This run uses the ASAP7 PDK with modified .lib files. The gates' delay, capacitance and power values were changed, so the results differ from those of the original ASAP7. The other PDK files (.lef, .gds, wire RC) are unchanged.

[src/rtl/rng_arb_pkg.sv]
// Shared types and defaults for the random-number arbiter and its round-robin picker.
package rng_arb_pkg;

    typedef enum logic [1:0] {
        IDLE   = 2'd0,
        STEP   = 2'd1,
        SAMPLE = 2'd2,
        ACK    = 2'd3
    } arb_state_t;

    localparam int NUM_REQ_DEF = 4;
    localparam int STEPS_DEF   = 7;
    localparam int RND_W_DEF   = 7;

    // Step counter must hold the full STEPS_PER_DRAW load value.
    function automatic int cnt_width(input int steps);
        return $clog2(steps + 1);
    endfunction

endpackage

[src/rtl/rng_arbiter_rr_pick.sv]
// Combinational round-robin selector: first set request at or above ptr, wrapping to 0.
module rr_pick #(
    parameter int N     = 4,
    parameter int IDX_W = (N > 1) ? $clog2(N) : 1
) (
    input  logic [N-1:0]     req,
    input  logic [IDX_W-1:0] ptr,
    output logic [IDX_W-1:0] grant,
    output logic             valid
);

    logic [IDX_W-1:0] cand [N];
    logic [N-1:0]     hit;

    // cand[gi] is the requester index gi positions after the pointer.
    generate
        for (genvar gi = 0; gi < N; gi++) begin : g_cand
            logic [IDX_W:0] sum;
            assign sum       = {1'b0, ptr} + (IDX_W+1)'(gi);
            assign cand[gi]  = (sum >= (IDX_W+1)'(N)) ? IDX_W'(sum - (IDX_W+1)'(N))
                                                       : sum[IDX_W-1:0];
            assign hit[gi]   = req[cand[gi]];
        end
    endgenerate

    always_comb begin
        grant = '0;
        valid = 1'b0;
        for (int i = N - 1; i >= 0; i--) begin
            if (hit[i]) begin
                grant = cand[i];
                valid = 1'b1;
            end
        end
    end

endmodule

[src/rtl/rng_arbiter.sv]
// Round-robin sharing of one LFSR generator: each draw advances it a fixed number of steps.
module rng_arbiter
    import rng_arb_pkg::*;
#(
    parameter int NUM_REQ        = NUM_REQ_DEF,
    parameter int STEPS_PER_DRAW = STEPS_DEF,
    parameter int RND_W          = RND_W_DEF
) (
    input  logic               clk,
    input  logic               rst_n,
    input  logic [NUM_REQ-1:0] rnd_req,
    output logic [NUM_REQ-1:0] rnd_ack,
    output logic [RND_W-1:0]   rnd_data,
    output logic               rng_trigger,
    input  logic [RND_W-1:0]   rng_value,
    output logic               busy
);

    localparam int IDX_W = (NUM_REQ > 1) ? $clog2(NUM_REQ) : 1;
    localparam int CNT_W = cnt_width(STEPS_PER_DRAW);

    localparam logic [1:0] S_IDLE   = IDLE;
    localparam logic [1:0] S_STEP   = STEP;
    localparam logic [1:0] S_SAMPLE = SAMPLE;
    localparam logic [1:0] S_ACK    = ACK;

    logic [1:0]       state_reg,  state_next;
    logic [IDX_W-1:0] ptr_reg,    ptr_next;
    logic [IDX_W-1:0] winner_reg, winner_next;
    logic [CNT_W-1:0] cnt_reg,    cnt_next;
    logic [RND_W-1:0] data_reg,   data_next;

    logic [IDX_W-1:0] pick_idx;
    logic             pick_valid;

    rr_pick #(
        .N     (NUM_REQ),
        .IDX_W (IDX_W)
    ) u_pick (
        .req   (rnd_req),
        .ptr   (ptr_reg),
        .grant (pick_idx),
        .valid (pick_valid)
    );

    always_comb begin
        state_next  = state_reg;
        ptr_next    = ptr_reg;
        winner_next = winner_reg;
        cnt_next    = cnt_reg;
        data_next   = data_reg;
        case (state_reg)
            S_IDLE: begin
                if (pick_valid) begin
                    winner_next = pick_idx;
                    cnt_next    = CNT_W'(STEPS_PER_DRAW);
                    state_next  = S_STEP;
                end
            end
            S_STEP: begin
                // One trigger per cycle here; leaving on count 1 yields exactly STEPS_PER_DRAW.
                cnt_next = cnt_reg - CNT_W'(1);
                if (cnt_reg <= CNT_W'(1)) begin
                    state_next = S_SAMPLE;
                end
            end
            S_SAMPLE: begin
                data_next  = rng_value;
                ptr_next   = (winner_reg == IDX_W'(NUM_REQ - 1)) ? '0 : winner_reg + IDX_W'(1);
                state_next = S_ACK;
            end
            S_ACK: begin
                state_next = S_IDLE;
            end
            default: begin
                state_next = S_IDLE;
            end
        endcase
    end

    always_ff @(posedge clk or negedge rst_n) begin
        if (!rst_n) begin
            state_reg  <= S_IDLE;
            ptr_reg    <= '0;
            winner_reg <= '0;
            cnt_reg    <= '0;
            data_reg   <= '0;
        end else begin
            state_reg  <= state_next;
            ptr_reg    <= ptr_next;
            winner_reg <= winner_next;
            cnt_reg    <= cnt_next;
            data_reg   <= data_next;
        end
    end

    // Outputs decode from registers only, so reset silences them immediately.
    generate
        for (genvar gi = 0; gi < NUM_REQ; gi++) begin : g_ack
            assign rnd_ack[gi] = (state_reg == S_ACK) && (winner_reg == IDX_W'(gi));
        end
    endgenerate

    assign rng_trigger = (state_reg == S_STEP);
    assign busy        = (state_reg != S_IDLE);
    assign rnd_data    = data_reg;

endmodule

[config.mk]
export PLATFORM = asap7
export DESIGN_NAME = rng_arbiter
export DESIGN_NICKNAME = d
export VERILOG_FILES = /design/src/rtl/rng_arb_pkg.sv /design/src/rtl/rng_arbiter_rr_pick.sv /design/src/rtl/rng_arbiter.sv
export SDC_FILE = /design/constraint.sdc
export NUM_CORES = 1
export LEC_CHECK = 0
export BUFFER_PORTS_ARGS = -buffer_cell BUFx4_ASAP7_75t_R
export CORE_ASPECT_RATIO = 1.2
export CORE_MARGIN = 2
export CORE_UTILIZATION = 53
export CORNER = TC
export DETAILED_ROUTE_END_ITERATION = 6
export PLACE_DENSITY = 0.87
export SLEW_MARGIN = 20
export SYNTH_ARGS = -nofsm -noshare
export SYNTH_HDL_FRONTEND = slang
export SYNTH_SLANG_ARGS = --single-unit
export TC_NLDM_LIB_FILES = /design/modified/asap7sc7p5t_AO_RVT_TT_nldm_211120.lib /design/modified/asap7sc7p5t_INVBUF_RVT_TT_nldm_220122.lib /design/modified/asap7sc7p5t_OA_RVT_TT_nldm_211120.lib /design/modified/asap7sc7p5t_SIMPLE_RVT_TT_nldm_211120.lib /design/modified/asap7sc7p5t_SEQ_RVT_TT_nldm_220123.lib
export TNS_END_PERCENT = 10
[constraint.sdc]
# times in ps, capacitances in fF
create_clock -name clk -period 270 [get_ports clk]
set_input_delay 40.5 -clock clk [delete_from_list [all_inputs] [get_ports clk]]
set_output_delay 40.5 -clock clk [all_outputs]
set_load 2 [all_outputs]
[asap7_excerpts/config.mk]
# From asap7/config.mk (excerpt)
# A value set with ?= is a default, which the design's own settings replace.
export DONT_USE_CELLS          = *x1p*_ASAP7* *xp*_ASAP7*
export DONT_USE_CELLS          += SDF* ICG*
export IO_PLACER_H             ?= M4
export IO_PLACER_V             ?= M5
export PLACE_DENSITY ?= 0.60
export MIN_ROUTING_LAYER       ?= M2
export MIN_CLK_ROUTING_LAYER   ?= M4
export MAX_ROUTING_LAYER       ?= M7
[asap7_excerpts/tech.lef]
# From asap7/lef/asap7_tech_1x_201209.lef (excerpt)
LAYER M2
  TYPE ROUTING ;
  DIRECTION HORIZONTAL ;
  WIDTH 0.018 ;
  PITCH 0.045 0.036 ;
END M2
LAYER M3
  TYPE ROUTING ;
  DIRECTION VERTICAL ;
  PITCH 0.036 ;
  WIDTH 0.018 ;
END M3
LAYER M4
  TYPE ROUTING ;
  DIRECTION HORIZONTAL ;
  PITCH 0.048 ;
  WIDTH 0.024 ;
END M4
LAYER M5
  TYPE ROUTING ;
  DIRECTION VERTICAL ;
  PITCH 0.048 ;
  WIDTH 0.024 ;
END M5
LAYER M6
  TYPE ROUTING ;
  DIRECTION HORIZONTAL ;
  PITCH 0.064 ;
  WIDTH 0.032 ;
END M6
LAYER M7
  TYPE ROUTING ;
  DIRECTION VERTICAL ;
  PITCH 0.064 ;
  WIDTH 0.032 ;
  TYPE ROUTING ;
  DIRECTION VERTICAL ;
END M7
# From asap7/lef/asap7sc7p5t_28_R_1x_220121a.lef (excerpt)
SITE asap7sc7p5t
  CLASS CORE ;
  SIZE 0.054 BY 0.270 ;
END asap7sc7p5t
[asap7_excerpts/setRC.tcl]
# From asap7/setRC.tcl (excerpt)
# Resistance in kohm and capacitance in fF, per um of wire. Final timing uses extracted values instead.
set_layer_rc -layer M2 -resistance 4.62311E-02 -capacitance 1.84542E-01
set_layer_rc -layer M3 -resistance 3.63251E-02 -capacitance 1.53955E-01
set_layer_rc -layer M4 -resistance 2.03083E-02 -capacitance 1.89434E-01
set_layer_rc -layer M5 -resistance 1.93005E-02 -capacitance 1.71593E-01
set_layer_rc -layer M6 -resistance 1.18619E-02 -capacitance 1.76146E-01
set_layer_rc -layer M7 -resistance 1.25311E-02 -capacitance 1.47030E-01
set_wire_rc -signal -resistance 3.23151E-02 -capacitance 1.73323E-01
set_wire_rc -clock -resistance 5.13971E-02 -capacitance 1.44549E-01
[asap7_excerpts/modified/cells.lib]
/* Modified .lib (not the original ASAP7 values) */
/* Excerpt of the modified library that the flow read. It holds, for a selection of cell families,
   the type with the most total area after synthesis (run 1). It also covers part of the worst setup
   path after synthesis (run 1). Some of that path's arcs have their delay table, with only the
   index points near the path's slews and loads. Further tables are examples, with their first few
   index points only. All files have the units and conditions of the first. Everything else is left
   out. */
/* /design/modified/asap7sc7p5t_AO_RVT_TT_nldm_211120.lib (modified) */
library (asap7sc7p5t_AO_RVT_TT_nldm_211120) {
  delay_model : table_lookup;
  capacitive_load_unit (1,ff);
  leakage_power_unit : "1pW";
  time_unit : "1ps";
  voltage_unit : "1V";
  nom_voltage : 0.7;
  lu_table_template (delay_template_7x7_x1) {
    variable_1 : input_net_transition;
    variable_2 : total_output_net_capacitance;
  }
  cell (AO21x1_ASAP7_75t_R) {
    area : 0.08748;
    leakage_power () {
      value : 145.6;
    }
    pin (Y) {
      direction : output;
      function : "(A1 * A2) + (B)";
      timing () {
        related_pin : "A1";
        timing_sense : positive_unate;
        timing_type : combinational;
        cell_rise (delay_template_7x7_x1) {
          index_1 ("5, 10, 20");
          index_2 ("0.72, 1.44, 2.88");
          values ( \
            "18.1748, 21.742, 28.2241", \
            "19.3824, 22.9479, 29.4241", \
            "21.6008, 25.17, 31.6593" \
          );
        }
      }
    }
    pin (A1) {
      direction : input;
      capacitance : 0.45038;
    }
    pin (A2) {
      direction : input;
      capacitance : 0.461716;
    }
    pin (B) {
      direction : input;
      capacitance : 0.462297;
    }
  }
}
/* /design/modified/asap7sc7p5t_INVBUF_RVT_TT_nldm_220122.lib (modified) */
library (asap7sc7p5t_INVBUF_RVT_TT_nldm_211120) {
  lu_table_template (delay_template_7x7_x1) {
    variable_1 : input_net_transition;
    variable_2 : total_output_net_capacitance;
  }
  power_lut_template (power_template_7x7_x1) {
    variable_1 : input_transition_time;
    variable_2 : total_output_net_capacitance;
  }
  cell (BUFx6f_ASAP7_75t_R) {
    area : 0.1458;
    leakage_power () {
      value : 360.159;
    }
    pin (Y) {
      direction : output;
      function : "A";
      timing () {
        related_pin : "A";
        timing_sense : positive_unate;
        timing_type : combinational;
        cell_fall (delay_template_7x7_x1) {
          index_1 ("40, 80, 160");
          index_2 ("2.88, 5.76");
          values ( \
            "44.4561, 48.2517", \
            "57.993, 62.1247", \
            "76.3148, 80.9396" \
          );
        }
      }
    }
    pin (A) {
      direction : input;
      capacitance : 1.1307;
    }
  }
  cell (INVx1_ASAP7_75t_R) {
    area : 0.04374;
    leakage_power () {
      value : 61.3906;
    }
    pin (Y) {
      direction : output;
      function : "!A";
      timing () {
        related_pin : "A";
        timing_sense : negative_unate;
        timing_type : combinational;
        cell_rise (delay_template_7x7_x1) {
          index_1 ("10, 20");
          index_2 ("0.72, 1.44, 2.88, 5.76");
          values ( \
            "7.74243, 10.3382, 15.4085, 25.5768", \
            "10.3179, 13.5891, 18.8365, 28.8872" \
          );
        }
      }
      internal_power () {
        related_pin : "A";
        rise_power (power_template_7x7_x1) {
          index_1 ("5, 10");
          index_2 ("0.72, 1.44, 2.88");
          values ( \
            "0.0996923, 0.102301, 0.104063", \
            "0.0953143, 0.0977752, 0.0985287" \
          );
        }
      }
    }
    pin (A) {
      direction : input;
      capacitance : 0.582732;
    }
  }
}
/* /design/modified/asap7sc7p5t_OA_RVT_TT_nldm_211120.lib (modified) */
library (asap7sc7p5t_OA_RVT_TT_nldm_211120) {
  lu_table_template (delay_template_7x7_x1) {
    variable_1 : input_net_transition;
    variable_2 : total_output_net_capacitance;
  }
  cell (OAI21x1_ASAP7_75t_R) {
    area : 0.11664;
    leakage_power () {
      value : 159.697;
    }
    pin (Y) {
      direction : output;
      function : "(!A1 * !A2) + (!B)";
      timing () {
        related_pin : "A1";
        timing_sense : negative_unate;
        timing_type : combinational;
        cell_rise (delay_template_7x7_x1) {
          index_1 ("5, 10");
          index_2 ("0.72, 1.44");
          values ( \
            "10.4349, 13.3132", \
            "11.9671, 14.8743" \
          );
        }
      }
    }
    pin (A1) {
      direction : input;
      capacitance : 0.967788;
    }
    pin (A2) {
      direction : input;
      capacitance : 0.828672;
    }
    pin (B) {
      direction : input;
      capacitance : 1.0881;
    }
  }
}
/* /design/modified/asap7sc7p5t_SIMPLE_RVT_TT_nldm_211120.lib (modified) */
library (asap7sc7p5t_SIMPLE_RVT_TT_nldm_211120) {
  lu_table_template (delay_template_7x7_x1) {
    variable_1 : input_net_transition;
    variable_2 : total_output_net_capacitance;
  }
  power_lut_template (power_template_7x7_x1) {
    variable_1 : input_transition_time;
    variable_2 : total_output_net_capacitance;
  }
  cell (AND3x1_ASAP7_75t_R) {
    area : 0.08748;
    leakage_power () {
      value : 106.806;
    }
    pin (Y) {
      direction : output;
      function : "(A * B * C)";
      timing () {
        related_pin : "A";
        timing_sense : positive_unate;
        timing_type : combinational;
        cell_rise (delay_template_7x7_x1) {
          index_1 ("5, 10, 20");
          index_2 ("0.72, 1.44");
          values ( \
            "27.16, 31.8501", \
            "28.7668, 33.5156", \
            "32.3207, 36.933" \
          );
        }
      }
      internal_power () {
        related_pin : "C";
        rise_power (power_template_7x7_x1) {
          index_1 ("5, 10");
          index_2 ("0.72, 1.44, 2.88");
          values ( \
            "0.0634589, 0.066227, 0.0692023", \
            "0.0613721, 0.0640134, 0.0670065" \
          );
        }
      }
    }
    pin (A) {
      direction : input;
      capacitance : 0.471804;
    }
    pin (B) {
      direction : input;
      capacitance : 0.442412;
    }
    pin (C) {
      direction : input;
      capacitance : 0.441832;
    }
  }
  cell (NAND2x1_ASAP7_75t_R) {
    area : 0.08748;
    leakage_power () {
      value : 110.395;
    }
    pin (Y) {
      direction : output;
      function : "(!A) + (!B)";
      timing () {
        related_pin : "A";
        timing_sense : negative_unate;
        timing_type : combinational;
        cell_rise (delay_template_7x7_x1) {
          index_1 ("5, 10, 20");
          index_2 ("0.72, 1.44");
          values ( \
            "10.6884, 13.7415", \
            "12.4553, 15.6086", \
            "16.2232, 19.3171" \
          );
        }
      }
    }
    pin (A) {
      direction : input;
      capacitance : 0.70303;
    }
    pin (B) {
      direction : input;
      capacitance : 0.703135;
    }
  }
  cell (NOR2x1_ASAP7_75t_R) {
    area : 0.08748;
    leakage_power () {
      value : 128.839;
    }
    pin (Y) {
      direction : output;
      function : "(!A * !B)";
      timing () {
        related_pin : "A";
        timing_sense : negative_unate;
        timing_type : combinational;
        cell_rise (delay_template_7x7_x1) {
          index_1 ("5, 10");
          index_2 ("0.72, 1.44, 2.88");
          values ( \
            "8.07165, 10.5117, 15.3186", \
            "9.37932, 11.8386, 16.6705" \
          );
        }
      }
    }
    pin (A) {
      direction : input;
      capacitance : 0.871183;
    }
    pin (B) {
      direction : input;
      capacitance : 0.884947;
    }
  }
  cell (OR4x2_ASAP7_75t_R) {
    area : 0.11664;
    leakage_power () {
      value : 157.489;
    }
    pin (Y) {
      direction : output;
      function : "(A) + (B) + (C) + (D)";
      timing () {
        related_pin : "D";
        timing_sense : positive_unate;
        timing_type : combinational;
        cell_fall (delay_template_7x7_x1) {
          index_1 ("10, 20, 40");
          index_2 ("1.44, 2.88");
          values ( \
            "39.047, 43.0093", \
            "40.6108, 44.5606", \
            "43.4353, 47.3953" \
          );
        }
      }
    }
    pin (A) {
      direction : input;
      capacitance : 0.433804;
    }
    pin (B) {
      direction : input;
      capacitance : 0.402651;
    }
    pin (C) {
      direction : input;
      capacitance : 0.400277;
    }
    pin (D) {
      direction : input;
      capacitance : 0.412989;
    }
  }
  cell (TIEHIx1_ASAP7_75t_R) {
    area : 0.04374;
    leakage_power () {
      value : 1.37663;
    }
    pin (H) {
      direction : output;
      function : "1";
    }
  }
  cell (XOR2x2_ASAP7_75t_R) {
    area : 0.16038;
    leakage_power () {
      value : 215.365;
    }
    pin (Y) {
      direction : output;
      function : "(A * !B) + (!A * B)";
      timing () {
        related_pin : "A";
        timing_sense : positive_unate;
        timing_type : combinational;
        when : "!B";
        cell_rise (delay_template_7x7_x1) {
          index_1 ("5, 10");
          index_2 ("1.44, 2.88");
          values ( \
            "18.8138, 22.0046", \
            "19.7991, 22.9876" \
          );
        }
      }
    }
    pin (A) {
      direction : input;
      capacitance : 0.626169;
    }
    pin (B) {
      direction : input;
      capacitance : 0.660981;
    }
  }
}
/* /design/modified/asap7sc7p5t_SEQ_RVT_TT_nldm_220123.lib (modified) */
library (asap7sc7p5t_SEQ_RVT_TT_nldm_220123) {
  lu_table_template (delay_template_7x7) {
    variable_1 : input_net_transition;
    variable_2 : total_output_net_capacitance;
  }
  power_lut_template (passive_power_template_7x1) {
    variable_1 : input_transition_time;
  }
  cell (DFFASRHQNx1_ASAP7_75t_R) {
    area : 0.37908;
    leakage_power () {
      value : 294.326;
    }
    pin (QN) {
      direction : output;
      function : "IQN";
      timing () {
        related_pin : "CLK";
        timing_sense : non_unate;
        timing_type : rising_edge;
        cell_fall (delay_template_7x7) {
          index_1 ("5, 10, 20");
          index_2 ("2.88, 5.76, 11.52");
          values ( \
            "79.9872, 95.9679, 121.689", \
            "82.045, 98.0257, 123.753", \
            "86.0444, 102.028, 127.757" \
          );
        }
      }
    }
    pin (CLK) {
      direction : input;
      capacitance : 0.374948;
      internal_power () {
        when : "(!D * !RESETN * !SETN * !QN)";
        rise_power (passive_power_template_7x1) {
          index_1 ("5, 10");
          values ( \
            "0.213611, 0.211286" \
          );
        }
      }
    }
    pin (D) {
      direction : input;
      capacitance : 0.45496;
    }
    pin (RESETN) {
      direction : input;
      capacitance : 0.59923;
    }
    pin (SETN) {
      direction : input;
      capacitance : 0.874355;
    }
    ff (IQN,IQNN) {
      clear : "!SETN";
      clocked_on : "CLK";
      next_state : "!D";
      preset : "!RESETN";
    }
  }
}
The following results are with the modified .lib, not the original.
; Word-level counts from Yosys, hierarchy flattened
; Cells that the tools add are included.
[word_totals]
reg_bits = 16
inputBits = 13
output_inout_bits = 13
word_cells = 68
[op_classes]
add_sub_neg = 9
n_lt_le_gt_ge = 9
n_eq_ne = 8
n_mux = 26
reduce_logical = 11
[ops]
columns = cell, count
row1 = two-way mux 2 bit, 11
row2 = "less-than comparator 2 x 3 -> 1 bit, second input constant", 4
row3 = "greater-or-equal comparator 3 bit, second input constant", 3
row4 = binary-select mux 1 bit (select 2 bit), 4
row5 = "equality test 2 bit, second input constant", 4
row6 = two-way mux 1 bit, 8
row7 = one-hot mux 2 bit (4 select lines), 1
row8 = "subtractor 2 x 1 -> 2 bit, second input constant", 4
row9 = "adder 2 x 2 -> 3 bit, second input constant", 2
row10 = one-hot mux 3 bit (2 select lines), 1
row11 = AND reduction 2 bit, 3
row12 = "equality test 2 x 1 -> 1 bit, second input constant", 2
row13 = logical AND 1 bit, 4
row14 = logical NOT 2 bit, 2
row15 = nonzero test 2 bit, 2
row16 = "adder 2 x 1 -> 3 bit, second input constant", 1
row17 = "greater-or-equal comparator 2 x 3 -> 1 bit, second input constant", 1
row18 = "less-or-equal comparator 3 x 1 -> 1 bit, second input constant", 1
row19 = two-way mux 3 bit, 1
row20 = "subtractor 3 x 1 -> 3 bit, second input constant", 1
row21 = "adder 2 x 1 -> 2 bit, second input constant", 1
row22 = "inequality test 2 x 1 -> 1 bit, second input constant", 1
row23 = "inequality test 2 bit, second input constant", 1

; Longest topological paths before layout
; Gate-level depths: netlist (run 1).
[depth]
word_depth = 11
depth_mapped = 4
depth_no_buf = 4

; Modules after synthesis
; Synthesis (run 1) repeated with hierarchy kept, for this count alone.
[unflattened]
hier_cells = 99
area_unflattened_um2 = 13.282
[modules_own_cells]
columns = mod, instances, cells_each, area_per_inst_um2, seq_area_each_um2
row1 = rng_arbiter, 1, 84, 11.956, 6.065
row2 = rr_pick, 1, 15, 1.327, 0.000

; Least setup slack after synthesis (run 1)
; OpenSTA, ideal clock, no wires.
[synth_path]
path_kind = register to output
start = reg state_reg[0]
end = out rnd_ack[1]
arrival_time_ps = 196.8
required_time_ps = 229.5
setup_slack_ps = 32.7
path_stages_with_launch = 4
n_path_buf = 1
path_cell_list = DFFASRHQNx1 > BUFx6f > OR4x2 > INVx1
[synth_between]
elab_chain_len = 2
[synth_lines]
columns = item, line
row1 = "start, declared", rng_arbiter.sv:27  ; logic [1:0] state_reg, state_next;
row2 = "start signal, assigned", rng_arbiter.sv:89  ; state_reg <= state_next;
row3 = equality test 2 bit, rng_arbiter.sv:100  ; assign rnd_ack[gi] = (state_reg == S_ACK) && (winner_reg == IDX_W'(gi));
row4 = logical AND 1 bit, rng_arbiter.sv:100
row5 = "end, declared", rng_arbiter.sv:12  ; output logic [NUM_REQ-1:0] rnd_ack,
; No other way between the ends.

; Final worst setup path (run 1)
[layout_path]
start = reg state_reg[0]
end = out rnd_ack[2]
; The elaborated chain is that of the path after synthesis.

; The excerpt's cells in the synthesized netlist (run 1)
[synth_cells_by_type]
columns = cell, count, area_um2
row1 = DFFASRHQNx1, 16, 6.065
row2 = INVx1, 21, 0.919
row3 = AND3x1, 10, 0.875
row4 = AO21x1, 9, 0.787
row5 = BUFx6f, 3, 0.437
row6 = NAND2x1, 5, 0.437
row7 = OAI21x1, 3, 0.350
row8 = OR4x2, 3, 0.350
row9 = NOR2x1, 2, 0.175
row10 = XOR2x2, 1, 0.160
row11 = TIEHIx1, 1, 0.044
row12 = types not in the excerpt (13), 23, 2.697
row13 = all cells, 97, 13.297

; Worst setup path after synthesis (run 1), arc by arc
; OpenSTA, ideal clock, no wires.
[synth_path_start]
path_kind = register to output
launch_clock_arrival_ps = 0.0
[synth_arcs]
columns = cell, arc, edge_in_out, input_transition_ps, output_load_fF, cell_delay_ps
row1 = DFFASRHQNx1, CLK to QN, rise to fall, 0.0, 5.23, 90.9
row2 = BUFx6f, A to Y, fall to fall, 63.1, 4.60, 54.7
row3 = OR4x2, D to Y, fall to fall, 19.7, 0.58, 38.2
row4 = INVx1, A to Y, fall to rise, 11.9, 2.00, 13.0
[synth_capture]
arrival_time_ps = 196.8
required_time_ps = 229.5
setup_slack_ps = 32.7

The following results are with the modified .lib, not the original.
==> results.json, run 1 <==
{
  "leakage_nw": 15.1,
  "yosys_warnings": 1,
  "drive_gt1_share_pct": 38.9,
  "dp_hpwl_um": 224,
  "dp_cells": 175,
  "cts.sinks": 16,
  "ir_worst_vdd_uv": 7650,
  "ys_types": 24,
  "core_um2": 23.0,
  "portBuffers": 25,
  "reg2regPathDepth": 6,
  "final_util_pct": 80.5,
  "area.growth.synth_to_final_pct": 39.3,
  "die_w_um": 8.57,
  "rr_startpoint": "state_reg[0]",
  "seq_area_frac_synth_pct": 45.6,
  "grt_max_degree": 17,
  "final_area_um2": 18.5,
  "largest_register_ffs": 7,
  "worst_pin_slew_ps": 75.8,
  "via_count": 1055,
  "clock_path_buffers": 2,
  "clkSlewWorstSetupHoldPaths_ps": 44,
  "worst_ep_arrival_time_ps": 291,
  "async_flop_share_pct": 100,
  "grt_overflow": 0,
  "cpMaxStageDelayCell": "DFFASRHQNx1",
  "setup-violations-final": 6,
  "initial_utilization_pct": 57.8,
  "final_cells": 182,
  "final.min_clock_period_ps": 331,
  "worstSetupPathType": "flip-flop to output pin",
  "slew_headroom_pct": 76.3,
  "endpoint_kind": "output pin",
  "crit_chain": "BUFx6f > OR4x2 > INVx2 > BUFx6f",
  "yosysTopAreaCell": "DFFASRHQNx1",
  "num_antenna_cells": 0,
  "drv_slew": 0,
  "cellPowerDensity_nw_per_um2": 17900,
  "clk_latency_ps": 73,
  "drcViolationCount": 0,
  "skew_ps": 6.16,
  "fillers": 134,
  "vias_per_cell": 5.80,
  "synth-seq-cells": 16,
  "postPlaceCellArea_um2": 17.5,
  "die_area_um2": 81.3,
  "reg2reg_to": "winner_reg[0]",
  "ys.flop_type": "DFFASRHQNx1",
  "outcome": "finished with violations",
  "drt_iter0_drc": 26,
  "rrSetupSlack_ps": 5,
  "max_freq_ghz": 3.02,
  "regArea_um2": 6.07,
  "layout_setup_ws_ps": -61.2,
  "first_global_vias": 1033,
  "grt_pass1_wl_um": 495,
  "yosys-top-cells-count": "21 x INVx1, 16 x DFFASRHQNx1, 10 x AND3x1",
  "slowest_delay_ps": 95,
  "min_path_type": "input pin to async pin",
  "power_uw": 331,
  "crit_fanout": 7,
  "cts_buffers": 3,
  "grt_usage_pct": 4.56,
  "violations": "setup timing",
  "cp_data_required_time_ps": 230,
  "crit_path_frequent_cell": "BUFx6f",
  "ant_nets": 0,
  "cp-start-kind": "flip-flop",
  "rows": 19,
  "netlist_area_um2": 13.3,
  "syn_avg_cell_area_um2": 0.137,
  "gp_congestion": 0.504,
  "pre_cts_ws_ps": 18.2,
  "cts-root-buf": "BUFx2",
  "multi_input_area_um2": 5.74,
  "rsz0062_at_grt": "true",
  "yosysMostFrequentCell": "INVx1",
  "final_hold_viol_count": 0,
  "postSynthCellCount": 97,
  "drt_wl_total_um": 296,
  "min_period_over_period_pct": 123,
  "wl_per_cell_um": 1.63,
  "drv_cap": 0,
  "synth_top_area_share_pct": 45.6,
  "ios": 26,
  "drt_first_pass_iters": 2,
  "tritoncts": "done",
  "synth.area.top_cells": "DFFASRHQNx1 46%, INVx1 6.9%, AND3x1 6.6%",
  "h-tree-depth": 1,
  "die_h_um": 9.49,
  "layout.nets": 158
}
critical path, delay by kind of cell, from the launching register on:
family / cells / cell delay, ps
flops: 1 / 95
buf+inv: 3 / 82
simple gates: 1 / 39
placed cells by master, fill, tap and decap left out:
cell and count:
BUFx4 19, INVx1 17, DFFASRHQNx1 16, TIEHIx1 16, AND3x1 10, AO21x1 9, BUFx6f 8, NAND2x1 5
INVx2 4, AO21x2 4, BUFx2 4, BUFx3 4, OR4x2 3, OA21x2 3, OAI21x1 3, AO221x1 2
OA211x2 2, AOI22x1 2, AOI21x1 2, OR3x1 2, NOR2x1 2, AND2x6 1, AND4x1 1, OR4x1 1
AND3x4 1, XOR2x2 1, OR2x2 1, BUFx8 1
through the flow:
stage	TNS, ps	hold slack [ps]
floorplan	0	15.3
global placement	0	59.5
detailed placement	0	59.9
CTS	-284	1.47
global route	-361	0.187
finish	-304	0.766
final cells by class:
type / instances / area share (%)
tap: 38 / 5.98
timing repair buffer: 32 / 19.1
inverter: 21 / 5.28
multi-input combinational: 55 / 31.0
tie: 16 / 3.78
clock buffer: 4 / 2.13
sequential: 16 / 32.8
per-layer routing:
layer / global-route usage [%] / vias up / wire length [um]
M7: 0 / - / 0
M6: 0 / 0 / 0
M5: 1.43 / 0 / 9
M4: 2.28 / 12 / 39
M3: 9.38 / 69 / 149
M2: 9.03 / 574 / 98
M1: - / 400 / -
cells by family (layout without fill, tap and decap cells):
group / after synthesis / in the layout / synth area share [%]
other cells: 1 / 16 / 0.329
buf+inv: 25 / 57 / 10.9
flops: 16 / 16 / 45.6
simple gates: 27 / 27 / 20.2
compound gates: 27 / 27 / 21.8
xor+xnor: 1 / 1 / 1.21
repair_timing:
item,in CTS,in global routing
hold buffers,1,0
gates resized for setup,14,3
hold endpoints to repair,16,0
setup endpoints to repair,6,6
pin swaps,1,1
setup buffers,1,1
worst max path at each step:
stage | startpoint | slack (ps) | depth (start not counted) | to
CTS | state_reg[0] | -56 | 3 | rnd_ack[0]
floorplan | state_reg[0] | 33 | 3 | rnd_ack[1]
global placement | state_reg[0] | 21 | 4 | rnd_ack[3]
global route | state_reg[0] | -71 | 4 | rnd_ack[2]
detailed placement | state_reg[0] | 18 | 4 | rnd_ack[2]
finish | state_reg[0] | -61 | 4 | rnd_ack[2]
where the power goes:
group,internal [mW],switching [mW]
clock network,0.0163,0.0199
logic,0.0875,0.0889
registers,0.0923,0.0258
No activity file was read; power rests on OpenSTA's default activity.
==> run 2: changes to the inputs <==
--- a/config.mk
+++ b/config.mk
@@ -7,11 +7,11 @@
 export LEC_CHECK = 0
 export BUFFER_PORTS_ARGS = -buffer_cell BUFx4_ASAP7_75t_R
 export CORE_ASPECT_RATIO = 1.2
-export CORE_MARGIN = 2
+export CORE_MARGIN = 0.5
 export CORE_UTILIZATION = 53
 export CORNER = TC
 export DETAILED_ROUTE_END_ITERATION = 6
-export PLACE_DENSITY = 0.87
+export PLACE_DENSITY_LB_ADDON = 0.12
 export SLEW_MARGIN = 20
 export SYNTH_ARGS = -nofsm -noshare
 export SYNTH_HDL_FRONTEND = slang
The following results are with the modified .lib, not the original.
==> run 2 against run 1 <==
  * The flow still finishes with violations (setup timing)
  * Cell area rose by 1.3%
  * Non-clock buffer count grew 2
  * Sequential share of layout area down 0.41 points
  * Via count increased by 0.28%
  * Core utilization decreased by 3.1 points
  * Die area decreased by 56%
  * Clock power down 1%
  * Combinational power is essentially flat
  * Largest cell class unchanged
==> results.json, run 2 (synthesized netlist as in run 1, its figures left out) <==
{
  "grt_usage_pct": 9.05,
  "grt_max_degree": 17,
  "tritoncts": "done",
  "cts_buffers": 3,
  "rsz0062_at_grt": "true",
  "cp-start-kind": "flip-flop",
  "power_uw": 331,
  "fillers": 117,
  "final_cells": 186,
  "via_count": 1058,
  "ant_nets": 0,
  "worst_pin_slew_ps": 75.8,
  "final.min_clock_period_ps": 324,
  "first_global_vias": 995,
  "dp_cells": 177,
  "portBuffers": 25,
  "final_area_um2": 18.7,
  "grt_pass1_wl_um": 402,
  "mostFrequentLayoutCells": "20 x BUFx4, 17 x INVx1, 16 x DFFASRHQNx1, 16 x TIEHIx1, 10 x AND3x1",
  "final_common_cell": "BUFx4",
  "leakage_nw": 15.2,
  "worst_ep_arrival_time_ps": 283,
  "violations": "setup timing",
  "num_antenna_cells": 0,
  "initial_utilization_pct": 54.9,
  "drcViolationCount": 0,
  "drt_iter0_drc": 23,
  "cts-root-buf": "BUFx2",
  "min_period_over_period_pct": 120,
  "area.growth.synth_to_final_pct": 41.0,
  "die_w_um": 5.57,
  "crit_fanout": 7,
  "worstSetupPathType": "flip-flop to output pin",
  "cellPowerDensity_nw_per_um2": 17600,
  "cp_data_required_time_ps": 230,
  "drv_slew": 0,
  "postPlaceCellArea_um2": 17.6,
  "drt_wl_total_um": 243,
  "crit_start": "state_reg[1]",
  "setup-violations-final": 6,
  "core_um2": 24.2,
  "layout_setup_ws_ps": -53.8,
  "clkSlewWorstSetupHoldPaths_ps": 42,
  "cts.sinks": 16,
  "layout.nets": 160,
  "vias_per_cell": 5.69,
  "rr_startpoint": "state_reg[1]",
  "clk_latency_ps": 71,
  "wl_per_cell_um": 1.31,
  "min_path_type": "input pin to flip-flop",
  "outcome": "finished with violations",
  "m4_usage_pct": 2.26,
  "h-tree-depth": 1,
  "m2_usage_pct": 18.8,
  "endpoint_kind": "output pin",
  "die_h_um": 6.49,
  "rows": 20,
  "gp_congestion": 0.551,
  "skew_ps": 4.50,
  "drive_gt1_share_pct": 40.4,
  "drt_first_pass_iters": 4,
  "final_hold_viol_count": 0,
  "min_from": "rng_value[3]",
  "clock_path_buffers": 2,
  "grt_overflow": 0,
  "die_area_um2": 36.1,
  "use_m3_pct": 19.6,
  "ir_worst_vdd_uv": 8840,
  "slew_headroom_pct": 76.3,
  "dp_hpwl_um": 178,
  "largest_register_ffs": 7,
  "max_freq_ghz": 3.09,
  "grt_most_used_layer": "M3",
  "drv_cap": 0,
  "ios": 26
}
run 2: power breakdown:
part / internal, mW / leakage, nW / switching [mW] / total, mW
combinational: 0.0890 / 12.1 / 0.0877 / 0.177
clock: 0.0163 / 0.390 / 0.0194 / 0.0357
sequential: 0.0923 / 2.79 / 0.0261 / 0.118
run 2: worst paths after layout:
check,end,slack [ps],cells past startpoint
max,rnd_ack[3],-54,4
min in group asynchronous,rnd_data[6],29,3
max in group asynchronous,cnt_reg[0],217,3
min,rnd_data[3],20,3
min reg2reg,cnt_reg[0],73,1
max reg2reg,cnt_reg[2],5,5
run 2: timing repair:
action,4_1_cts,5_1_grt
setup buffers,3,0
gates resized for setup,16,0
hold endpoints to repair,16,16
pin swaps,1,0
setup endpoints to repair,6,7
hold buffers,1,1
run 2: layout make-up:
type	count	area, um^2	share of cell area, %
clock buffer	4	0.394	2.10
inverter	21	0.977	5.21
multi-input combinational	55	5.80	30.9
sequential	16	6.07	32.3
tap	40	1.17	6.22
tie	16	0.700	3.73
timing repair buffer	34	3.65	19.4
run 2: metrics by stage:
step                TNS, ps  util (%)  setup slack (ps)  hold WS, ps
finish                 -283      77.5             -53.8         19.8
global route           -343      77.5             -65.7         15.3
CTS                    -290      77.2             -55.4         1.55
detailed placement        0      72.5              16.3         60.0
global placement          0      72.5              21.5         59.6
floorplan                 0         -              32.7         15.3
run 2: per-layer routing:
layer | routed length (um) | vias to the layer above | share of wire [%]
M7 | 0 | - | 0
M6 | 0 | 0 | 0
M5 | 7 | 0 | 2.9
M4 | 22 | 16 | 9.1
M3 | 131 | 67 | 54
M2 | 81 | 571 | 33
M1 | - | 404 | -
run 2: critical path, cell delays in order (launching register included):
cell         delay [ps]
DFFASRHQNx1          90
BUFx6f               49
OR4x2                38
INVx2                 8
BUFx6f               25
==> run 3: changes to the inputs <==
--- a/config.mk
+++ b/config.mk
@@ -5,10 +5,11 @@
 export SDC_FILE = /design/constraint.sdc
 export NUM_CORES = 1
 export LEC_CHECK = 0
+export ABC_AREA = 1
 export BUFFER_PORTS_ARGS = -buffer_cell BUFx4_ASAP7_75t_R
 export CORE_ASPECT_RATIO = 1.2
 export CORE_MARGIN = 0.5
-export CORE_UTILIZATION = 53
+export CORE_UTILIZATION = 54
 export CORNER = TC
 export DETAILED_ROUTE_END_ITERATION = 6
 export PLACE_DENSITY_LB_ADDON = 0.12
The following results are with the modified .lib, not the original.
==> run 3 against run 2 <==
  * The flow still finishes with violations (setup timing)
  * Power increased by 31%
  * Via count grew 8.8%
  * Area after synthesis up 18%
  * Synthesized cell count increased by 25%
  * Global-route usage decreased by 0.64 points
  * Critical endpoint is now rnd_ack[0]
  * Wire length is 7.4% higher
==> results.json, run 3 <==
{
  "seq_area_frac_synth_pct": 38.6,
  "die_w_um": 5.92,
  "vias_per_cell": 5.35,
  "tns_ps": -186,
  "pre_cts_ws_ps": -6.13,
  "rows": 21,
  "outcome": "finished with violations",
  "layout.nets": 187,
  "ios": 26,
  "skew_ps": 4.49,
  "cts-root-buf": "BUFx2",
  "die_h_um": 6.91,
  "drv_cap": 0,
  "drt_first_pass_iters": 3,
  "grt_max_degree": 20,
  "drv_slew": 0,
  "synth.area.top_cells": "DFFASRHQNx1 39%, NOR2x1 12%, AO21x1 8.9%",
  "layout_setup_ws_ps": -34.2,
  "postSynthCellCount": 121,
  "max_freq_ghz": 3.29,
  "reg2regPathDepth": 7,
  "violations": "setup timing",
  "tritoncts": "done",
  "final_hold_viol_count": 0,
  "first_global_vias": 1132,
  "num_antenna_cells": 0,
  "synth_top_area_share_pct": 38.6,
  "async_flop_share_pct": 100,
  "drive_gt1_share_pct": 32.9,
  "cp_data_required_time_ps": 230,
  "grt_overflow": 0,
  "portBuffers": 25,
  "cp-start-kind": "flip-flop",
  "cts_buffers": 3,
  "clk_latency_ps": 71,
  "crit_fanout": 4,
  "yosys_warnings": 1,
  "cellPowerDensity_nw_per_um2": 20300,
  "drcViolationCount": 0,
  "initial_utilization_pct": 57.0,
  "min_period_over_period_pct": 113,
  "ys_types": 23,
  "final_common_cell": "NOR2x1",
  "ir_worst_vdd_uv": 9720,
  "final.min_clock_period_ps": 304,
  "slew_headroom_pct": 61.0,
  "use_m3_pct": 18.3,
  "ant_nets": 0,
  "ys.flop_type": "DFFASRHQNx1",
  "worstSetupPathType": "flip-flop to output pin",
  "clkSlewWorstSetupHoldPaths_ps": 41,
  "grt_most_used_layer": "M3",
  "hold_ws_ps": 3.06,
  "yosysTopAreaCell": "DFFASRHQNx1",
  "synth-seq-cells": 16,
  "syn_avg_cell_area_um2": 0.130,
  "leakage_nw": 16.2,
  "largest_register_ffs": 7,
  "cts.sinks": 16,
  "die_area_um2": 40.9,
  "core_um2": 27.6,
  "endpoint_kind": "output pin",
  "grt_pass1_wl_um": 444,
  "m2_usage_pct": 16.6,
  "grt_usage_pct": 8.41,
  "netlist_area_um2": 15.7,
  "gp_congestion": 0.512,
  "area.growth.synth_to_final_pct": 35.8,
  "dp_hpwl_um": 208,
  "worst_pin_slew_ps": 125,
  "min_path_type": "input pin to async pin",
  "via_count": 1151,
  "final_util_pct": 77.4,
  "rsz0062_at_grt": "true",
  "drt_wl_total_um": 261,
  "m4_usage_pct": 2.21,
  "setup-violations-final": 8,
  "drt_iter0_drc": 32,
  "h-tree-depth": 1,
  "clock_path_buffers": 2,
  "yosys-top-cells-count": "22 x INVx1, 22 x NOR2x1, 16 x AO21x1, 16 x DFFASRHQNx1, 8 x OAI21x1",
  "worst_ep_arrival_time_ps": 264,
  "mostFrequentLayoutCells": "22 x NOR2x1, 20 x INVx1, 20 x BUFx4",
  "wl_per_cell_um": 1.21
}
==> run 3: critical path, cell delays in order (launching register included) <==
cell	delay [ps]
DFFASRHQNx1	99
NOR2x1	22
AND3x1	38
BUFx6f	33
==> run 3: kinds of logic after synthesis <==
| family | share of synthesized area, % |
|---|---|
| flops | 38.6 |
| other cells | 0.279 |
| buf+inv | 8.73 |
| compound gates | 19.4 |
| xor+xnor | 3.06 |
| simple gates | 29.9 |
==> run 3: area by class of cell <==
cell class              count  area, um^2
repair buffers             36        3.62
inverters                  23        1.11
well taps                  42        1.22
fillers                   147        6.23
flip-flops and latches     16        6.07
tie cells                  16       0.700
multi-input cells          78        8.22
clock buffers               4       0.394
==> run 3: through the flow <==
step	instances	area, um^2	power [mW]
floorplan	136	16.4	0.339
global placement	201	19.9	0.386
detailed placement	201	19.9	0.392
CTS	208	20.8	0.432
global route	215	21.3	0.453
finish	215	21.3	0.434
==> run 3: final timing paths <==
path | startpoint | end | slack [ps]
worst max-delay path | state_reg[0] | rnd_ack[0] | -34
worst min-delay path | rst_n | rnd_data[6] | 3
worst max register to register | ptr_reg[0] | winner_reg[0] | -4
worst min register to register | cnt_reg[0] | cnt_reg[0] | 72
max in group asynchronous | rst_n | cnt_reg[0] | 244
min in group clk | rnd_req[0] | winner_reg[1] | 24
==> run 3: metal layers <==
metal  up-vias  routed length, um
M1         464                  -
M2         605                 86
M6           0                  0
M7           -                  0
M5           0                 13
M4          27                 15
M3          55                145
==> run 3: what timing repair did <==
| item | CTS | global route |
|---|---|---|
| hold buffers | 2 | 6 |
| setup endpoints to repair | 12 | 12 |
| endpoints found under the hold margin | 17 | 6 |
| resized for setup | 12 | 0 |
| pin swaps | 6 | 4 |
| setup buffers | 1 | 1 |
==> run 3: report_power, final <==
group          switching [mW]  total (mW)  internal (mW)
combinational           0.143       0.262          0.119
clock                  0.0194      0.0357         0.0163
sequential             0.0397       0.136         0.0966
